==> config.mk <==
export PLATFORM = ihp-sg13g2
export DESIGN_NAME = control_ranas_multi
export DESIGN_NICKNAME = d
export VERILOG_FILES = /design/src/rtl/control_ranas_multi.sv
export SDC_FILE = /design/constraint.sdc
export NUM_CORES = 1
export LEC_CHECK = 0
export ABC_AREA = 0
export ABC_CLOCK_PERIOD_IN_PS = 1800
export BUFFER_PORTS_ARGS = -buffer_cell sg13g2_buf_2
export CORE_MARGIN = 20
export CORE_UTILIZATION = 40
export DETAILED_ROUTE_END_ITERATION = 7
export PLACE_DENSITY_LB_ADDON = 0.08
export SLEW_MARGIN = 20
export SYNTH_ARGS = -nofsm -noshare
export SYNTH_HDL_FRONTEND = slang
export SYNTH_SLANG_ARGS = --single-unit
==> constraint.sdc <==
create_clock -name CRM_CLOCK_50 -period 1.8 [get_ports CRM_CLOCK_50]
set_input_delay 0.18 -clock CRM_CLOCK_50 [delete_from_list [all_inputs] [get_ports CRM_CLOCK_50]]
set_output_delay 0.18 -clock CRM_CLOCK_50 [all_outputs]
set_load 0.1 [all_outputs]
==> src/rtl/control_ranas_multi.sv <==
// -----------------------------------------------------------------------------
// control_ranas_multi
//
// Frog-lifecycle controller for the JUEGO level. It tracks which of the
// NUM_CASAS home slots are occupied, counts remaining lives, holds the frog at
// its start position for a fixed number of cycles after every respawn event,
// and reports level-won / game-over.
//
// Ports
//   CRM_CLOCK_50       in   system clock
//   CRM_RESET          in   synchronous, active-high reset
//   CRM_POSX_IN        in   frog column (home slot index when on the home row)
//   CRM_POSY_IN        in   frog row
//   CRM_PERDIO_IN      in   collision/drown flag, sampled every cycle
//   CRM_ESTADO_IN      in   game-state code from the top-level game FSM
//   CRM_RANA_INI_OUT   out  1 = force frog back to its start position
//   CRM_GANO_OUT       out  1 = every home slot is filled
//   CRM_GAME_OVER_OUT  out  1 = lives exhausted
//   CRM_CASAS_OUT      out  occupied-home bitmask, bit i = slot i
//   CRM_VIDAS_OUT      out  remaining lives
//
// Build option
//   CR_VIDA_EXTRA_EN   when defined, winning a level awards one extra life
//                      (saturating at the counter maximum).
// -----------------------------------------------------------------------------
module control_ranas_multi #(
  parameter int                          DATAWIDTH_ESTADO = 3,
  parameter int                          DATAWIDTH_POS    = 3,
  parameter int                          NUM_CASAS        = 4,
  parameter int                          POSY_META        = 0,
  parameter int                          DATAWIDTH_VIDAS  = 2,
  parameter int                          VIDAS_INI        = 3,
  parameter int                          RESPAWN_CYCLES   = 4,
  parameter logic [DATAWIDTH_ESTADO-1:0] ESTADO_JUEGO     = 3'b010,
  parameter logic [DATAWIDTH_ESTADO-1:0] ESTADO_INICIO    = 3'b001
) (
  input  logic                        CRM_CLOCK_50,
  input  logic                        CRM_RESET,
  input  logic [DATAWIDTH_POS-1:0]    CRM_POSX_IN,
  input  logic [DATAWIDTH_POS-1:0]    CRM_POSY_IN,
  input  logic                        CRM_PERDIO_IN,
  input  logic [DATAWIDTH_ESTADO-1:0] CRM_ESTADO_IN,
  output logic                        CRM_RANA_INI_OUT,
  output logic                        CRM_GANO_OUT,
  output logic                        CRM_GAME_OVER_OUT,
  output logic [NUM_CASAS-1:0]        CRM_CASAS_OUT,
  output logic [DATAWIDTH_VIDAS-1:0]  CRM_VIDAS_OUT
);

  localparam int CNT_W = (RESPAWN_CYCLES > 1) ? $clog2(RESPAWN_CYCLES) : 1;
  localparam logic [CNT_W-1:0]           CNT_LOAD   = CNT_W'(RESPAWN_CYCLES - 1);
  localparam logic [DATAWIDTH_VIDAS-1:0] VIDAS_LOAD = DATAWIDTH_VIDAS'(VIDAS_INI);
  localparam logic [DATAWIDTH_VIDAS-1:0] VIDAS_ONE  = DATAWIDTH_VIDAS'(1);
  localparam logic [DATAWIDTH_POS-1:0]   META_ROW   = DATAWIDTH_POS'(POSY_META);

  typedef enum logic [2:0] {
    S_IDLE    = 3'd0,
    S_PLAY    = 3'd1,
    S_RESPAWN = 3'd2,
    S_WIN     = 3'd3,
    S_OVER    = 3'd4
  } state_t;

  state_t                       state_q, state_d;
  logic [NUM_CASAS-1:0]         casas_q, casas_d;
  logic [DATAWIDTH_VIDAS-1:0]   vidas_q, vidas_d;
  logic [CNT_W-1:0]             cnt_q, cnt_d;
  logic                         rana_ini_q, gano_q, game_over_q;

  logic                         juego;
  logic                         inicio;
  logic                         at_meta;
  logic [NUM_CASAS-1:0]         slot_hit;
  logic [NUM_CASAS-1:0]         casas_set;
  logic                         arrival_ok;
  logic                         lose;

  assign juego   = (CRM_ESTADO_IN == ESTADO_JUEGO);
  assign inicio  = (CRM_ESTADO_IN == ESTADO_INICIO);
  assign at_meta = (CRM_POSY_IN == META_ROW);

  // One-hot decode of the column onto the home slots. A column beyond the
  // last slot decodes to all zeros, so it naturally counts as a bad landing.
  genvar gi;
  generate
    for (gi = 0; gi < NUM_CASAS; gi++) begin : g_slot
      assign slot_hit[gi] = (CRM_POSX_IN == DATAWIDTH_POS'(gi));
    end
  endgenerate

  assign casas_set  = casas_q | slot_hit;
  assign arrival_ok = |(slot_hit & ~casas_q);

  // Collision wins over a simultaneous arrival; a landing on an occupied or
  // non-existent slot is treated as a loss as well.
  assign lose = CRM_PERDIO_IN || (at_meta && !arrival_ok);

  always_comb begin
    state_d = state_q;
    casas_d = casas_q;
    vidas_d = vidas_q;
    cnt_d   = cnt_q;
    unique case (state_q)
      S_IDLE: begin
        if (juego) state_d = S_PLAY;
      end
      S_PLAY: begin
        // Any ESTADO other than JUEGO pauses the level with everything held.
        if (juego) begin
          if (lose) begin
            if (vidas_q <= VIDAS_ONE) begin
              vidas_d = '0;
              state_d = S_OVER;
            end else begin
              vidas_d = vidas_q - VIDAS_ONE;
              state_d = S_RESPAWN;
              cnt_d   = CNT_LOAD;
            end
          end else if (at_meta) begin
            casas_d = casas_set;
            if (&casas_set) begin
              state_d = S_WIN;
`ifdef CR_VIDA_EXTRA_EN
              if (vidas_q != '1) vidas_d = vidas_q + VIDAS_ONE;
`endif
            end else begin
              state_d = S_RESPAWN;
              cnt_d   = CNT_LOAD;
            end
          end
        end
      end
      S_RESPAWN: begin
        // Counter runs RESPAWN_CYCLES-1 down to 0, giving exactly
        // RESPAWN_CYCLES cycles in this state; pausing freezes it.
        if (juego) begin
          if (cnt_q == '0) state_d = S_PLAY;
          else             cnt_d   = cnt_q - CNT_W'(1);
        end
      end
      S_WIN: begin
        // Next level: homes cleared, lives carried over.
        if (inicio) begin
          state_d = S_IDLE;
          casas_d = '0;
        end
      end
      S_OVER: begin
        if (inicio) begin
          state_d = S_IDLE;
          casas_d = '0;
          vidas_d = VIDAS_LOAD;
        end
      end
      default: begin
        state_d = S_IDLE;
      end
    endcase
  end

  always_ff @(posedge CRM_CLOCK_50) begin
    if (CRM_RESET) begin
      state_q     <= S_IDLE;
      casas_q     <= '0;
      vidas_q     <= VIDAS_LOAD;
      cnt_q       <= '0;
      rana_ini_q  <= 1'b1;
      gano_q      <= 1'b0;
      game_over_q <= 1'b0;
    end else begin
      state_q     <= state_d;
      casas_q     <= casas_d;
      vidas_q     <= vidas_d;
      cnt_q       <= cnt_d;
      // Flags are registered from the next state so they line up with it.
      rana_ini_q  <= (state_d == S_IDLE) || (state_d == S_RESPAWN);
      gano_q      <= (state_d == S_WIN);
      game_over_q <= (state_d == S_OVER);
    end
  end

  assign CRM_RANA_INI_OUT  = rana_ini_q;
  assign CRM_GANO_OUT      = gano_q;
  assign CRM_GAME_OVER_OUT = game_over_q;
  assign CRM_CASAS_OUT     = casas_q;
  assign CRM_VIDAS_OUT     = vidas_q;

endmodule

Yosys cells after proc, flatten, opt, wreduce, memory -nomap -nowiden
Cells that the tools add are included.
{ "word_totals": {"regBits": 14, "input_bits": 12} }
{ "op_classes": {"add_sub_neg": 2, "order_cmp": 1, "eq_ne": 23, "mux": 28, "n_bitwise": 3, "reduce_logical": 18} }
{ "ops": {"columns": ["op", "count"], "rows": [
  ["2-to-1 mux 3 bit", 8],
  ["2-to-1 mux 2 bit", 11],
  ["equality test 3 x 2 -> 1 bit, second input constant", 7],
  ["2-to-1 mux 4 bit", 4],
  ["inequality test 2 bit, second input constant", 7],
  ["logical NOT 3 bit", 4],
  ["one-hot mux 3 bit (4 select lines)", 1],
  ["equality test 3 x 1 -> 1 bit, second input constant", 3],
  ["inequality test 3 bit, second input constant", 3],
  ["one-hot mux 2 bit (2 select lines)", 2],
  ["one-hot mux 4 bit (2 select lines)", 1],
  ["AND reduction 4 bit", 2],
  ["AND reduction 7 bit", 1],
  ["equality test 3 bit, second input constant", 2],
  ["nonzero test 2 bit", 3],
  ["AND reduction 5 bit", 1],
  ["AND 4 bit", 1],
  ["NOT 4 bit", 1],
  ["OR 4 bit", 1],
  ["OR reduction 4 bit", 1],
  ["subtractor 2 x 1 -> 2 bit, second input constant", 2],
  ["less-or-equal comparator 2 x 1 -> 1 bit, second input constant", 1],
  ["logical NOT 2 bit", 1],
  ["logical OR 1 bit", 2],
  ["other kinds (5)", 5]
]} }

Logic depth before layout (Yosys ltp)
{ "logic_depth": {"depth_word": 11, "depth_mapped": 7, "ltp_nobuf": 6} }

Least setup slack after synthesis
No wires, ideal clock.
{ "synth_timing": {"path_type": "reg2reg", "startpoint": "register, netlist name CRM_GAME_OVER_OUT", "endpoint": "register state_q[1]", "setup_ps": 119, "arrival_time_ps": 1126, "setup_slack_ps": 555, "path_stages_with_launch": 7, "n_path_buf": 0, "synth_period_minus_slack_ps": 1245, "cell_sequence": "dfrbpq_1 > nand2b_1 > nor2_2 > nand2_2 > nor4_2 > or3_1 > nor2b_1"} }
{ "synth_lines": {"columns": ["element", "line", "text"], "rows": [
  ["to (signal assigned)", "171", "state_q <= state_d;"],
  ["to (decl)", "64", "state_t state_q, state_d;"]
]} }

Worst setup path after layout
{ "layout_timing": {"startpoint": "input CRM_POSX_IN[1]", "endpoint": "register casas_q[3], in the netlist CRM_CASAS_OUT[3]"} }
{ "layout_via": {"elab_chain_len": 8} }
{ "layout_lines": {"columns": ["element", "line", "text"], "rows": [
  ["from (decl)", "39", "input logic [DATAWIDTH_POS-1:0] CRM_POSX_IN,"],
  ["equality test 3 x 1 -> 1 bit, or another cell as far along", "87", "assign slot_hit[gi] = (CRM_POSX_IN == DATAWIDTH_POS'(gi));"],
  ["AND 4 bit", "92", "assign arrival_ok = |(slot_hit & ~casas_q);"],
  ["OR reduction 4 bit", "92", null],
  ["logical NOT 1 bit", "96", "assign lose = CRM_PERDIO_IN || (at_meta && !arrival_ok);"],
  ["logical AND 1 bit", "96", null],
  ["logical OR 1 bit", "96", null],
  ["inequality test 2 bit (no line)", null, null],
  ["AND reduction 5 bit (no line)", null, null],
  ["to (signal assigned)", "172", "casas_q <= casas_d;"],
  ["to (decl)", "65", "logic [NUM_CASAS-1:0] casas_q, casas_d;"]
]} }
Parallel ways exist; a longest one is shown, timed or not. The select of a mux whose other input is x is not followed.
A chain may end at the register's enable or synchronous reset.

==> summary.txt <==
Final layout
  • Antenna diodes: 0
  • Final net count: 160
  • Finished Core Util: 0.529
  • Commonest non-fill, non-tap cell in the layout: buf_2
  • Register area: 637 sq um
  • Fillers: 199
  • Most frequent cells in the layout: buf_2, dfrbpq_1, tiehi, o21ai_1
  • Area occupied by multi-input gates: 853 sq um
  • Area growth syn-to-layout: 18.7%
  • Layout cell share with drive strength beyond 1: 0.218

Hold path
  • HP Class: input port to register
  • Hold Startpoint: CRM_RESET

Worst setup path
  • Capturing point of the worst reg2reg path: CRM_CASAS_OUT[3]
  • R2r setup slk: 0.64 ns
  • FF-to-FF path depth: 6
  • Max FO, Critical Path: 8
  • Crit. End Element: register
  • Crit path capture: CRM_CASAS_OUT[3]
  • Crit path cell chain: buf_2 -> buf_1 -> nand2b_2 -> nand3_1 -> and2_1 -> nor4_2 -> nand3_1 -> a21oi_1
  • Worst path slowest cell: nor4_2
  • WP data required: 1.85 ns
  • FF-to-FF Start: state_q[0]
  • Setup Crit Path Kind: input port to register
  • WP data arrival: 1.26 ns
  • CP Launch Type: input port
  • Crit. Startpoint: CRM_POSX_IN[1]
  • Most common cell on crit path: nand3_1
  • CP peak stage delay: 0.22 ns

Route
  • Vias per Instance: 5.62
  • Metal2 WL: 1450 um
  • Post-DRT Antenna Nets: 0
  • WL Metal4: 57 um
  • Vias: 826
  • DRC violations left: 0
  • WL per Instance: 20.0 um
  • Iter 0 DRT Violations: 39
  • Final wirelength: 2940 um
  • Drt pass-1 iters: 4
  • Metal3 Wirelength: 1430 um

Global route
  • Metal2 global-route usage: 0.0928
  • Total congestion overflow: 0
  • Largest net degree at the start of global routing: 9
  • Grt Metal4 use: 0
  • Initial antenna violation count: 0
  • GRT Overall Usage: 0.0406
  • Vias in the first global route: 859
  • Global-route wire length before repair: 4870 um
  • GRT busiest layer: Metal2
  • GRT Metal3 Usage: 0.0718

Clocking
  • Clk buf depth: 2
  • CTS buffer count: 3
  • Worst skew pair latency: 0.17 ns
  • CTS root buf: buf_2
  • Worst-path clk slew: 0.07 ns
  • CTS tree: done
  • Setup bufs post-CTS: 0
  • Hold buffers post-CTS: 0
  • H-tree Lvls: 1
  • Clk sinks: 13
  • CTS resizes: 0

Timing
  • TNS Setup: 0 ns
  • Max-fanout violation count: 0
  • Worst-Margin Slew: 0.286 ns
  • Final worst-path cycle share: 0.672
  • Slew Limit Fails: 0
  • RSZ-0062 raised after global routing: no
  • Clock Skew: 0.000308 ns
  • Worst Hold Slack: 0.142 ns
  • Setup Viol. Count Final: 0
  • Final critical-path required period: 1.21 ns
  • Fmax achieved: 0.827 GHz
  • Slew headroom: 0.886
  • Final hold vios: 0

Place
  • Final GP Congestion: 0.516
  • Final HPWL DP: 2440 um
  • IO Port Bufs: 20

Power and ir drop
  • Leak Pwr: 112 nW
  • Peak VDD IR: 1.56 mV
  • Tot Pwr: 526 uW
  • Pwr dens: 283 nW/um^2

Synth
  • Yosys warning count: 1
  • Complex-gate fraction of the synthesized area: 0.166
  • Xor/xnor share of the synthesized area: 0
  • Yosys cell types: 28
  • Syn Area/Cell: 14.2 sq um
  • Synth Register Bits: 13
  • Synth Cell Area: 1560 sq um
  • Sequential area share after synthesis: 0.407
  • Largest family of logic cells by synthesized area: simple AND/OR/NAND/NOR gates
  • Proportion of synthesized area in mux cells: 0
  • Simple-gate share of the synthesized area: 0.379
  • Syn Inst Count: 110

Die
  • Boundary Pins: 21
  • Die span in x: 103 um
  • Die height: 103 um
  • Row cnt: 15
  • Core Area: 3510 sq um
  • Die area: 10500 sq um
  • Initial Util: 0.445
  • Well Taps: 0

Status
  • Status: finished clean

Job
  • Max-cap check violation count: 0
[how the worst min path moves through the flow]
stage                       to  slack, ns  cells after the start
floorplan           state_q[1]       0.23                      1
global placement      cnt_q[1]       0.31                      2
detailed placement    cnt_q[1]       0.32                      2
CTS                 state_q[1]       0.13                      2
global route        state_q[1]       0.13                      2
finish              state_q[1]       0.14                      2
[logic make-up (layout without fill, tap and decap cells)]
kind of cell | Yosys count | in the layout
flops | 13 | 13
simple gates | 61 | 61
buf+inv | 9 | 34
compound gates | 26 | 26
other cells | 1 | 13
[report_power, final]
| group | internal, mW | switching [mW] |
|---|---|---|
| sequential | 0.381 | 0.00161 |
| clock | 0.0352 | 0.0588 |
| combinational | 0.0184 | 0.0305 |
[cell usage after synthesis]
cell type / number / share of area
or3_1: 2 / 0.016
nor4_2: 1 / 0.014
tiehi: 1 / 0.0046
or3_2: 1 / 0.0093
a21oi_1: 9 / 0.052
dfrbpq_1: 13 / 0.41
nand3b_1: 2 / 0.016
a21o_1: 2 / 0.016
nand2_2: 3 / 0.021
a22oi_1: 3 / 0.021
nand2b_1: 7 / 0.041
nand4_1: 2 / 0.014
nand2_1: 5 / 0.023
and2_1: 7 / 0.041
nor3_1: 6 / 0.035
nor4_1: 1 / 0.0070
nor2b_1: 5 / 0.029
inv_1: 8 / 0.028
o21ai_1: 10 / 0.058
and3_1: 1 / 0.0081
nand2b_2: 1 / 0.0093
or2_1: 1 / 0.0058
buf_8: 1 / 0.015
nor2b_2: 1 / 0.0081
nand3_1: 7 / 0.041
nor2_1: 6 / 0.028
nor2_2: 2 / 0.014
a221oi_1: 2 / 0.019
[routing by layer]
metal	share of wire	up-vias
Metal1	-	453
Metal2	0.49	356
Metal3	0.49	17
Metal4	0.019	0
Metal5	0	-
[flip-flops by register name, summed over array words and instances, names as in the netlist]
| name | cells |
|---|---|
| cnt_q | 2 |
| CRM_VIDAS_OUT | 2 |
| CRM_RANA_INI_OUT | 1 |
| CRM_GAME_OVER_OUT | 1 |
| CRM_GANO_OUT | 1 |
| CRM_CASAS_OUT | 4 |
| state_q | 2 |
[critical path: cells and delay by family]
family,cells,cell delay [ns]
AOI/OAI and AO/OA,1,0.10
buffers and inverters,2,0.23
and+or+nand+nor,5,0.75
[through the flow]
stage | cells | area, sq um | worst slack [ns]
after floorplan | 122 | 1650 | 0.555
after global placement | 143 | 1820 | 0.450
after detailed placement | 143 | 1820 | 0.443
after CTS | 147 | 1860 | 0.626
after global routing | 147 | 1860 | 0.484
final | 147 | 1860 | 0.591
[layout make-up]
type                       instances  area share
clock inverter                     1     0.00293
multi-input combinational         87       0.459
inverter                           8      0.0235
tie                               13      0.0508
timing repair buffer              22       0.106
sequential                        13       0.343
clock buffer                       3      0.0147
(Power assumes the default switching activity.)
